$ cat config.mk
export PLATFORM = ihp-sg13g2
export DESIGN_NAME = cpu_mem_responder
export DESIGN_NICKNAME = d
export VERILOG_FILES = /design/src/rtl/cpu_mem_pkg.sv /design/src/rtl/mem_req_watchdog.sv /design/src/rtl/cpu_mem_responder.sv
export SDC_FILE = /design/constraint.sdc
export NUM_CORES = 1
export LEC_CHECK = 0
export ABC_CLOCK_PERIOD_IN_PS = 4800
export BUFFER_PORTS_ARGS = -buffer_cell sg13g2_buf_2
export CORE_MARGIN = 17
export CORE_UTILIZATION = 51
export DETAILED_ROUTE_END_ITERATION = 7
export PLACE_DENSITY = 0.8
export SLEW_MARGIN = 10
export SYNTH_ARGS = -nofsm -noshare
export SYNTH_HDL_FRONTEND = slang
export SYNTH_SLANG_ARGS = --single-unit
$ cat constraint.sdc
create_clock -name clk -period 4.8 [get_ports clk]
set_clock_uncertainty 0.2 [all_clocks]
set_input_delay 0.48 -clock clk [delete_from_list [all_inputs] [get_ports clk]]
set_output_delay 0.48 -clock clk [all_outputs]
set_load 0.02 [all_outputs]
$ cat src/rtl/cpu_mem_pkg.sv
// Shared definitions for cpu_mem_responder: FSM states, the latched request
// snapshot, the no-store write-enable code and the timeout counter width.
package cpu_mem_pkg;

  localparam logic [3:0]  WEN_NONE = 4'hF;
  localparam int unsigned TO_CNT_W = 16;

  typedef logic [TO_CNT_W-1:0] to_cnt_t;

  typedef enum logic [2:0] {
    IDLE,
    DM_REQ,
    DM_RESP,
    IM_REQ,
    IM_RESP,
    DONE
  } state_e;

  // Request fields captured in IDLE; the CPU may change its pins afterwards.
  typedef struct packed {
    logic        im_rd;
    logic [29:0] im_word;
    logic        dm_rd;
    logic        dm_wr;
    logic [29:0] dm_word;
    logic [3:0]  dm_wstrb;
    logic [31:0] dm_wdata;
  } req_t;

  function automatic logic [31:0] word_addr(input logic [29:0] word);
    return {word, 2'b00};
  endfunction

endpackage

$ cat src/rtl/mem_req_watchdog.sv
// Per-state wait counter for cpu_mem_responder; only built with MEM_TIMEOUT_EN.
// expired_o rises in the LIMIT-th consecutive cycle spent in one service state.
module mem_req_watchdog
  import cpu_mem_pkg::*;
#(
  parameter int unsigned LIMIT = 255
) (
  input  logic clk,
  input  logic rst,
  input  logic run_i,
  input  logic clear_i,
  output logic expired_o
);

  to_cnt_t cnt_q, cnt_d;

  // NOTE: every variable written here gets a value before any branch, so no latch is inferred.
  always_comb begin
    cnt_d = cnt_q + 1'b1;
    if (!run_i || clear_i) begin
      cnt_d = '0;
    end
  end

  // NOTE: state registers use non-blocking assignments so all flops update together at the edge.
  always_ff @(posedge clk or posedge rst) begin
    if (rst) begin
      cnt_q <= '0;
    end else begin
      cnt_q <= cnt_d;
    end
  end

  assign expired_o = run_i && (cnt_q == to_cnt_t'(LIMIT - 1));

endmodule

$ cat src/rtl/cpu_mem_responder.sv
// Bridges a CPU's IM/DM ports onto a single grant/rvalid backend, DM beat first.
// Optional backend timeout with error pulse is enabled by defining MEM_TIMEOUT_EN.
module cpu_mem_responder
  import cpu_mem_pkg::*;
#(
  parameter int unsigned TIMEOUT_CYC = 255
) (
  input  logic        clk,
  input  logic        rst,
  input  logic        IM_ren,
  input  logic [31:0] IM_raddr,
  output logic [31:0] IM_rdata,
  input  logic        DM_ren,
  input  logic [3:0]  DM_wen,
  input  logic [31:0] DM_addr,
  input  logic [31:0] DM_wdata,
  output logic [31:0] DM_rdata,
  output logic        waiting,
  output logic        mem_req,
  output logic        mem_we,
  output logic [31:0] mem_addr,
  output logic [3:0]  mem_wstrb,
  output logic [31:0] mem_wdata,
  input  logic        mem_gnt,
  input  logic        mem_rvalid,
  input  logic [31:0] mem_rdata,
  output logic        err
);

  state_e      state_q, state_d, after_dm;
  req_t        req_q, req_in;
  logic [31:0] im_rdata_q, im_rdata_d;
  logic [31:0] dm_rdata_q, dm_rdata_d;
  logic        store_req, req_pending, capture;
  logic        in_service, expired, timeout_hit;

  assign store_req   = (DM_wen != WEN_NONE);
  assign req_pending = IM_ren | DM_ren | store_req;
  assign in_service  = (state_q == DM_REQ) || (state_q == DM_RESP) ||
                       (state_q == IM_REQ) || (state_q == IM_RESP);
  assign after_dm    = req_q.im_rd ? IM_REQ : DONE;

  // A store wins over a simultaneous load; the load is dropped.
  always_comb begin
    req_in          = '0;
    req_in.im_rd    = IM_ren;
    req_in.im_word  = IM_raddr[31:2];
    req_in.dm_rd    = DM_ren & ~store_req;
    req_in.dm_wr    = store_req;
    req_in.dm_word  = DM_addr[31:2];
    req_in.dm_wstrb = ~DM_wen;
    req_in.dm_wdata = DM_wdata;
  end

  always_comb begin
    state_d     = state_q;
    capture     = 1'b0;
    im_rdata_d  = im_rdata_q;
    dm_rdata_d  = dm_rdata_q;
    timeout_hit = 1'b0;
    waiting     = 1'b0;
    mem_req     = 1'b0;
    mem_we      = 1'b0;
    mem_addr    = '0;
    mem_wstrb   = '0;
    mem_wdata   = '0;

    unique case (state_q)
      IDLE: begin
        waiting = req_pending & ~rst;
        if (req_pending) begin
          capture = 1'b1;
          state_d = (DM_ren | store_req) ? DM_REQ : IM_REQ;
        end
      end
      DM_REQ: begin
        waiting   = 1'b1;
        mem_req   = 1'b1;
        mem_we    = req_q.dm_wr;
        mem_addr  = word_addr(req_q.dm_word);
        mem_wstrb = req_q.dm_wstrb;
        mem_wdata = req_q.dm_wdata;
        if (mem_gnt) begin
          state_d = req_q.dm_wr ? after_dm : DM_RESP;
        end else if (expired) begin
          timeout_hit = 1'b1;
          state_d     = after_dm;
          if (req_q.dm_rd) begin
            dm_rdata_d = '0;
          end
        end
      end
      DM_RESP: begin
        waiting = 1'b1;
        if (mem_rvalid) begin
          dm_rdata_d = mem_rdata;
          state_d    = after_dm;
        end else if (expired) begin
          timeout_hit = 1'b1;
          dm_rdata_d  = '0;
          state_d     = after_dm;
        end
      end
      IM_REQ: begin
        waiting  = 1'b1;
        mem_req  = 1'b1;
        mem_addr = word_addr(req_q.im_word);
        if (mem_gnt) begin
          state_d = IM_RESP;
        end else if (expired) begin
          timeout_hit = 1'b1;
          im_rdata_d  = '0;
          state_d     = DONE;
        end
      end
      IM_RESP: begin
        waiting = 1'b1;
        if (mem_rvalid) begin
          im_rdata_d = mem_rdata;
          state_d    = DONE;
        end else if (expired) begin
          timeout_hit = 1'b1;
          im_rdata_d  = '0;
          state_d     = DONE;
        end
      end
      DONE: begin
        state_d = IDLE;
      end
      default: begin
        state_d = IDLE;
      end
    endcase
  end

  always_ff @(posedge clk or posedge rst) begin
    if (rst) begin
      state_q    <= IDLE;
      req_q      <= '0;
      im_rdata_q <= '0;
      dm_rdata_q <= '0;
    end else begin
      state_q    <= state_d;
      im_rdata_q <= im_rdata_d;
      dm_rdata_q <= dm_rdata_d;
      if (capture) begin
        req_q <= req_in;
      end
    end
  end

  assign IM_rdata = im_rdata_q;
  assign DM_rdata = dm_rdata_q;

`ifdef MEM_TIMEOUT_EN
  logic err_q;

  mem_req_watchdog #(
    .LIMIT(TIMEOUT_CYC)
  ) u_watchdog (
    .clk      (clk),
    .rst      (rst),
    .run_i    (in_service),
    .clear_i  (state_d != state_q),
    .expired_o(expired)
  );

  always_ff @(posedge clk or posedge rst) begin
    if (rst) begin
      err_q <= 1'b0;
    end else begin
      err_q <= timeout_hit;
    end
  end

  assign err = err_q;
`else
  assign expired = 1'b0;
  assign err     = 1'b0;
`endif

  // Byte-offset bits are dropped by word alignment; the rest matter only with the timeout.
  logic unused_ok;
  assign unused_ok = ^{IM_raddr[1:0], DM_addr[1:0], timeout_hit, in_service,
                       (TIMEOUT_CYC == 0)};

endmodule

==> impl_metrics.csv, run 1 <==
group,metric,value,unit
critical_path,critPathLaunch,"state_q[0]",
clock_tree,clock-root-buffer,"buf_8",
sta,final_hold_viol_count,0,
sta,fmax,0.401,GHz
critical_path,critPathKind,"reg2out",
place,place_congestion,0.597,
critical_path,worst_setup_path_end_kind,"primary output",
sta,drv_slew,0,
sta,tightestPinTransition,0.391,ns
clock_tree,clockBufferDepth,3,
floorplan,ioPinCount,274,
power,p_leak,634,nW
sta,rsz0062_at_grt,"false",
routing,via_per_inst,5.92,
critical_path,startpoint_type,"flip-flop",
synthesis,ys.flop_type,"dfrbpq_1",
floorplan,design.core.area,0.0247,mm2
layout,fin_cells,894,
layout,nets,1029,
grt,grt_max_degree,17,
clock_tree,cts_htree_levels,5,
sta,period_needed,2.49,ns
synthesis,ys_warn_count,1,
layout,area_growth_syn_to_layout,30.6,%
layout,drive_gt1_share,35.5,%
routing,routed-wl-metal3,12.7,mm
place,dp.final_hpwl,22.4,mm
critical_path,worstPathArrival,1.81,ns
routing,routed_wl,29.2,mm
synthesis,synthDistinctLibCells,25,
outcome,violations,"fanout limit",
floorplan,dieArea,0.0376,mm2
floorplan,die_h,194,um
synthesis,ys_seq_area_share,62.0,%
routing,wl_per_cell,32.7,um
floorplan,start_util,52.8,%
clock_tree,ctsHoldBuffers,0,
clock_tree,cts_setup_buffers,0,
floorplan,tapCellCount,0,
grt,antenna_found_initial,0,
synthesis,syn_area,0.0130,mm2
grt,grtUsageTotal,10.1,%
routing,drc,0,
sta,relSlewSlack,84.4,%
routing,firstDrtPassIters,4,
routing,num_vias,5291,
hold_path,hold_class,"in2reg",
sta,setup_tns,0,ns
routing,route.metal4.wl,619,um
outcome,outcome,"complete, but fails checks",
clock_tree,cts_tree,"built",
routing,ant_nets,0,
floorplan,dieWidth,194,um
clock_tree,path_clk_slew,0.03,ns
synthesis,ys_ff_latch,165,
grt,overflow,0,
routing,drtIter0Drc,256,
layout,final_cell_mix,"buf_2 (266), dfrbpq_1 (165), mux2_1 (163)",
run,drv_cap,0,
critical_path,crit_fanout,8,
grt,grt_first_pass_wirelength,42.9,mm
sta,drv_fanout,1,
floorplan,rows,41,
power,p_per_area,378,mW/mm2
clock_tree,cts_resized,0,
clock_tree,cts_made_buffers,49,
sta,setup_viol,0,
routing,wl_metal2,15.9,mm
clock_tree,clock_latency,0.38,ns
layout,mostFrequentLayoutCell,"buf_2",
place,dp.cells,840,
sta,fin_crit_sh,51.9,%
grt,grt_pass1_vias,5775,
layout,antenna_cells,0,
synthesis,synthCells,541,
critical_path,r2r-start,"state_q[1]",
place,io_buffers,266,
power,ir_worst_vdd,4.67,mV
synthesis,postSynthAreaPerCell,24.1,um2
critical_path,worstPathRequired,4.12,ns
clock_tree,clock_sinks,165,
hold_path,min_from,"DM_wdata[9]",
layout make-up:
cell class	instances	area, um2
clock buffer	49	1500
clock inverter	5	27.2
fill	1051	7680
inverter	10	54.4
multi-input combinational	326	4410
sequential	165	8080
tie	3	21.8
timing repair buffer	336	2920
synth_stat cells, types with 3 or more instances:
master | count | area, um2
buf_4 | 8 | 116
mux2_1 | 163 | 2960
buf_2 | 13 | 118
a21oi_1 | 32 | 290
nor2_1 | 3 | 21.8
nand2b_1 | 33 | 299
dfrbpq_1 | 165 | 8080
nor3_1 | 3 | 27.2
nor2b_1 | 3 | 27.2
nand2_1 | 33 | 240
inv_1 | 10 | 54.4
and2_1 | 39 | 354
buf_1 | 15 | 109
o21ai_1 | 6 | 54.4
buf_16 | 3 | 136
state kept, by name, indices dropped and copies added (netlist names):
name	flops
state_q	3
req_q	98
IM_rdata	32
DM_rdata	32
routing by layer:
layer	share of wire (%)	global-route usage, %
Metal3	43	15.4
Metal2	55	25.9
Metal4	2.1	0.249
Metal5	0	0
critical path: stages, from the launching register on:
cell and delay, ns:
dfrbpq_1 0.18, buf_1 0.16, nand2b_1 0.28, nor2_1 0.21, buf_1 0.21, buf_1 0.18
and2_1 0.12, buf_2 0.10
report_power, final:
group,switching [W],internal [W]
Sequential,0.000249,0.00281
Clock,0.000448,0.000991
Combinational,0.000956,0.000975
Total,0.00165,0.00478
per-stage QoR:
step / power [W] / hold slack, ns / worst slack (ns) / utilization (%) / instance area (um2)
2_1_floorplan: 0.00435 / 0.0978 / 1.11 / - / 13000
3_3_place_gp: 0.00492 / 0.107 / 2.26 / 62.7 / 15500
3_5_place_dp: 0.00499 / 0.109 / 2.16 / 62.7 / 15500
4_1_cts: 0.00647 / 0.0746 / 2.26 / 68.9 / 17000
5_1_grt: 0.00670 / 0.0336 / 2.09 / 68.9 / 17000
6_report: 0.00643 / 0.0910 / 2.31 / 68.9 / 17000
path summary, 6_finish.rpt:
path                            endpoint  slack (ns)  depth (start not counted)
hold reg to reg                req_q[27]        0.11                          1
setup / recovery           mem_wdata[28]        2.31                          7
max in group asynchronous      req_q[68]        3.13                          7
min in group asynchronous   DM_rdata[13]        0.18                          2
setup reg to reg               req_q[39]        2.61                          8
hold / removal                  req_q[9]        0.09                          2
logic make-up after synthesis:
family,share of synthesized area (%)
multiplexers,22.7
AO/OA/AOI/OAI,2.84
other,0.0557
AND/OR/NAND/NOR,8.16
buffers and inverters,4.09
XOR/XNOR,0.111
flip-flops,62.0
Note: power is estimated with default switching activity, not from simulation.
==> inputs of run 2 (changes only) <==
- ABC_CLOCK_PERIOD_IN_PS: 4800 -> 2200
- CORE_UTILIZATION: 51 -> 46
- PLACE_DENSITY: 0.8 -> 0.76
- clock period: 4.8 -> 2.2 ns (I/O delays scaled with it)
==> run 2 against run 1 <==
The flow still finishes with violations (fanout limit). Sequential power increased by 120%. Combinational power increased by 130%. Final area grew 14%. Wire length is 7.0% higher. Die area up 8.9%. Via count grew 9.8%. Register-to-register slack worse by 2.2 ns. Largest power group unchanged.
==> impl_metrics.csv, run 2 (synthesis gave the netlist of run 1 again) <==
group,metric,value,unit
sta,fin_crit_sh,91.0,%
place,dp.final_hpwl,21.5,mm
hold_path,min_path_cells,4,
hold_path,hold_class,"in2reg",
critical_path,max_stage_delay,0.26,ns
clock_tree,path_clk_slew,0.03,ns
place,io_buffers,266,
power,p_leak,750,nW
routing,ant_nets,0,
routing,routed_wl,31.3,mm
critical_path,startpoint_type,"flip-flop",
sta,drv_slew,0,
grt,grt_max_degree,17,
layout,mostFrequentLayoutCell,"buf_2",
layout,largest_reg_flops,98,
critical_path,crit_slowest_cell,"nand2b_1",
clock_tree,clock_sinks,165,
clock_tree,cts_made_buffers,49,
power,ir_worst_vdd,9.77,mV
routing,drtIter0Drc,239,
critical_path,worstPathCellList,"nand2b_1 -> nor2_2 -> buf_2 -> buf_1 -> and2_1 -> buf_2",
power,p_total,0.0142,W
floorplan,tapCellCount,0,
floorplan,dieWidth,202,um
layout,area_growth_syn_to_layout,48.4,%
sta,final_hold_viol_count,0,
sta,setup_viol,0,
clock_tree,clock_latency,0.37,ns
floorplan,design.core.area,0.0279,mm2
floorplan,ioPinCount,274,
floorplan,start_util,46.6,%
routing,via_per_inst,5.56,
critical_path,rr_worst_depth,5,
critical_path,crit_fanout,8,
outcome,outcome,"complete, but fails checks",
floorplan,rows,44,
clock_tree,cts_htree_levels,5,
grt,grt_first_pass_wirelength,46.9,mm
sta,setup_tns,0,ns
clock_tree,clock-root-buffer,"buf_8",
routing,wl_per_cell,29.9,um
critical_path,worstPathArrival,1.58,ns
sta,drv_fanout,1,
grt,grtUsageTotal,10.1,%
layout,nets,1179,
outcome,violations,"fanout limit",
floorplan,dieArea,0.0409,mm2
place,place_congestion,0.584,
layout,drive_gt1_share,31.3,%
layout,antenna_cells,0,
layout,largest-register,"req_q",
sta,whs,0.0528,ns
layout,final_cell_mix,"buf_2 (274), dfrbpq_1 (165), mux2_1 (163)",
grt,antenna_found_initial,0,
critical_path,worst_setup_path_end_kind,"primary output",
routing,drc,0,
routing,num_vias,5808,
sta,fmax,0.499,GHz
power,p_per_area,736,mW/mm2
critical_path,worstPathRequired,1.78,ns
run,drv_cap,0,
routing,firstDrtPassIters,4,
critical_path,r2r_slack,0.45,ns
grt,overflow,0,
critical_path,cp_common_cell,"buf_2",
sta,period_needed,2.00,ns
grt,grt_pass1_vias,6251,
sta,relSlewSlack,78.9,%
clock_tree,clockBufferDepth,3,
critical_path,critPathKind,"reg2out",
sta,tightestPinTransition,0.528,ns
clock_tree,cts_tree,"built",
floorplan,die_h,202,um
sta,rsz0062_at_grt,"false",
## run 2: power by group
part           total (W)  internal (W)  switching [W]
logic            0.00441       0.00230        0.00211
clock network    0.00316       0.00216       0.000997
registers        0.00667       0.00614       0.000536
total             0.0142        0.0106        0.00364
## run 2: cell type report
type,count,area [um2]
clock buffers,49,1500
clock inverters,5,27.2
fillers,1108,8600
inverters,10,56.2
multi-input cells,326,4410
flip-flops and latches,165,8080
tie cells,3,21.8
repair buffers,486,5240
## run 2: timing repair
action | CTS | global route
hold buffers | 134 | 0
resized for setup | 0 | 2
setup buffers | 0 | 0
endpoints found under the hold margin | 167 | 0
setup endpoints to repair | 0 | 21
## run 2: worst paths after layout
kind | startpoint | endpoint
max in group asynchronous | rst | DM_rdata[21]
worst min register to register | req_q[31] | req_q[31]
min in group asynchronous | rst | state_q[1]
worst min-delay path | mem_rvalid | state_q[1]
worst max-delay path | state_q[2] | mem_wdata[15]
worst max register to register | state_q[1] | DM_rdata[4]
## run 2: per-stage QoR
| stage | cell area [um2] | setup WS (ns) | std cells | util (%) |
|---|---|---|---|---|
| after floorplan | 13000 | 0.143 | 543 | - |
| after global placement | 15600 | 0.446 | 856 | 55.9 |
| after detailed placement | 15600 | 0.425 | 856 | 55.9 |
| after CTS | 19300 | 0.0762 | 1044 | 69.2 |
| after global routing | 19300 | 0.0298 | 1044 | 69.2 |
| final | 19300 | 0.198 | 1044 | 69.2 |
## run 2: metal layers
metal,track usage [%],wire length [um]
Metal5,0,4
Metal3,15.0,13100
Metal4,0.206,704
Metal2,26.5,17500
## run 2: critical path, delay by kind of cell, from the launching register on
kind	cells	cell delay [ns]
flops	1	0.18
simple gates	3	0.59
buf+inv	3	0.45
==> inputs of run 3 (changes only) <==
- CORE_UTILIZATION: 46 -> 42
- PLACE_DENSITY: 0.76 -> 0.7
==> run 3 against run 2 <==
The flow still finishes with violations (fanout limit). Worst hold slack better by 0.060 ns. Clock-buffer cell count stayed put. Fmax hardly changed. Largest power group unchanged. Utilization is 5.9 points lower. Critical path depth stayed put. Non-clock buffer count is 1 lower. Combinational power hardly changed.
==> impl_metrics.csv, run 3 (synthesis gave the netlist of run 1 again) <==
group,metric,value,unit
floorplan,ioPinCount,274,
place,io_buffers,266,
critical_path,r2r_slack,0.51,ns
grt,grt_pass1_vias,6358,
power,p_leak,905,nW
critical_path,r2r_end,"req_q[9]",
hold_path,min_path_cells,1,
floorplan,dieArea,0.0442,mm2
clock_tree,clock_sinks,165,
outcome,outcome,"complete, but fails checks",
grt,grtUsageTotal,9.53,%
sta,final_hold_viol_count,0,
layout,mostFrequentLayoutCell,"buf_2",
critical_path,crit_slowest_cell,"nor2_2",
sta,setup_viol,0,
routing,firstDrtPassIters,4,
layout,n_fill_cell,1353,
critical_path,cp_common_cell,"buf_1",
layout,largest_reg_flops,98,
sta,drv_fanout,1,
layout,largest-register,"req_q",
routing,num_vias,5740,
floorplan,dieWidth,210,um
routing,routed_wl,31.6,mm
sta,period_needed,2.00,ns
place,place_congestion,0.562,
routing,drtIter0Drc,257,
run,drv_cap,0,
hold_path,min_from,"req_q[14]",
critical_path,critPathTopFamily,"simple AND/OR/NAND/NOR gates",
clock_tree,cts_setup_buffers,0,
place,dp.final_hpwl,21.8,mm
floorplan,die_h,210,um
sta,drv_slew,0,
routing,via_per_inst,5.50,
floorplan,tapCellCount,0,
critical_path,worstPathRequired,1.78,ns
power,p_total,0.0142,W
clock_tree,cts_tree,"built",
critical_path,worstPathArrival,1.58,ns
clock_tree,clock_latency,0.36,ns
sta,tightestPinTransition,0.394,ns
critical_path,critPathKind,"reg2out",
layout,area_growth_syn_to_layout,48.4,%
power,p_per_area,735,mW/mm2
critical_path,worstPathCellList,"buf_1 -> nand2b_1 -> nor2_2 -> buf_1 -> and2_1 -> buf_2",
sta,setup_tns,0,ns
layout,antenna_cells,0,
critical_path,worst_setup_path_end_kind,"primary output",
sta,rsz0062_at_grt,"false",
sta,fmax,0.500,GHz
routing,drc,0,
power,ir_worst_vdd,9.47,mV
critical_path,max_stage_delay,0.25,ns
critical_path,rr_worst_depth,6,
layout,drive_gt1_share,31.0,%
clock_tree,cts_htree_levels,5,
floorplan,rows,46,
place,placed_cell_area,0.0156,mm2
floorplan,start_util,42.7,%
critical_path,crit_buf_inv,3,
critical_path,crit_fanout,8,
critical_path,startpoint_type,"flip-flop",
layout,final_cell_mix,"buf_2 (269), dfrbpq_1 (165), mux2_1 (163)",
clock_tree,path_clk_slew,0.03,ns
grt,overflow,0,
clock_tree,clock-root-buffer,"buf_8",
outcome,violations,"fanout limit",
floorplan,design.core.area,0.0305,mm2
clock_tree,cts_made_buffers,49,
sta,relSlewSlack,84.3,%
routing,wl_per_cell,30.3,um
clock_tree,clockBufferDepth,3,
grt,grt_max_degree,17,
routing,ant_nets,0,
layout,nets,1178,
layout,stdcell_area,0.0193,mm2
grt,antenna_found_initial,0,
hold_path,hold_class,"reg2reg",
sta,fin_crit_sh,91.0,%
hold_path,holdPathEnd,"req_q[14]",
grt,grt_first_pass_wirelength,47.7,mm
critical_path,r2r-start,"state_q[0]",
run 3: cell types whose count changed in the layout (fill, tap and decap cells not counted), sizes merged:
cell and delta:
buf -1
run 3: report_power, final:
| group | switching [W] | total, W | internal [W] |
|---|---|---|---|
| sequential | 0.000524 | 0.00666 | 0.00614 |
| combinational | 0.00211 | 0.00440 | 0.00228 |
| clock | 0.000996 | 0.00316 | 0.00216 |
| total | 0.00363 | 0.0142 | 0.0106 |
run 3: per-stage QoR:
step | hold WS (ns) | utilization (%) | setup slack, ns | cells
after floorplan | 0.0978 | - | 0.143 | 543
after global placement | 0.108 | 51.1 | 0.390 | 855
after CTS | 0.117 | 63.3 | 0.154 | 1043
after global routing | 0.120 | 63.3 | 0.0206 | 1043
final | 0.113 | 63.3 | 0.199 | 1043
after detailed placement | 0.109 | 51.1 | 0.363 | 855
run 3: repair_timing:
item	CTS	global route
setup endpoints to repair	9	0
gates resized for setup	1	0
hold buffers	134	0
hold endpoints to repair	165	0
run 3: area by class of cell:
cell class | count | area (um2) | share of cell area [%]
inverter | 10 | 56.2 | 0.291
clock buffer | 49 | 1500 | 7.78
tie | 3 | 21.8 | 0.113
clock inverter | 5 | 27.2 | 0.141
timing repair buffer | 485 | 5230 | 27.1
multi-input combinational | 326 | 4410 | 22.8
sequential | 165 | 8080 | 41.8
run 3: worst max path at each step:
stage / startpoint / to / slack (ns) / cells past startpoint
4_1_cts: state_q[2] / mem_wstrb[0] / 0.15 / 6
5_1_grt: state_q[2] / mem_wstrb[0] / 0.02 / 6
2_1_floorplan: rst / DM_rdata[0] / 0.14 / 1
3_5_place_dp: state_q[2] / mem_wstrb[0] / 0.36 / 6
6_report: state_q[2] / mem_wdata[20] / 0.20 / 6
3_3_place_gp: state_q[2] / mem_wdata[23] / 0.39 / 6
run 3: layer usage:
layer | vias to the layer above | global-route usage, % | wire length, um
Metal1 | 2992 | - | -
Metal2 | 2665 | 24.7 | 17600
Metal3 | 83 | 14.5 | 13500
Metal4 | 0 | 0.0601 | 556
Metal5 | - | 0 | 0
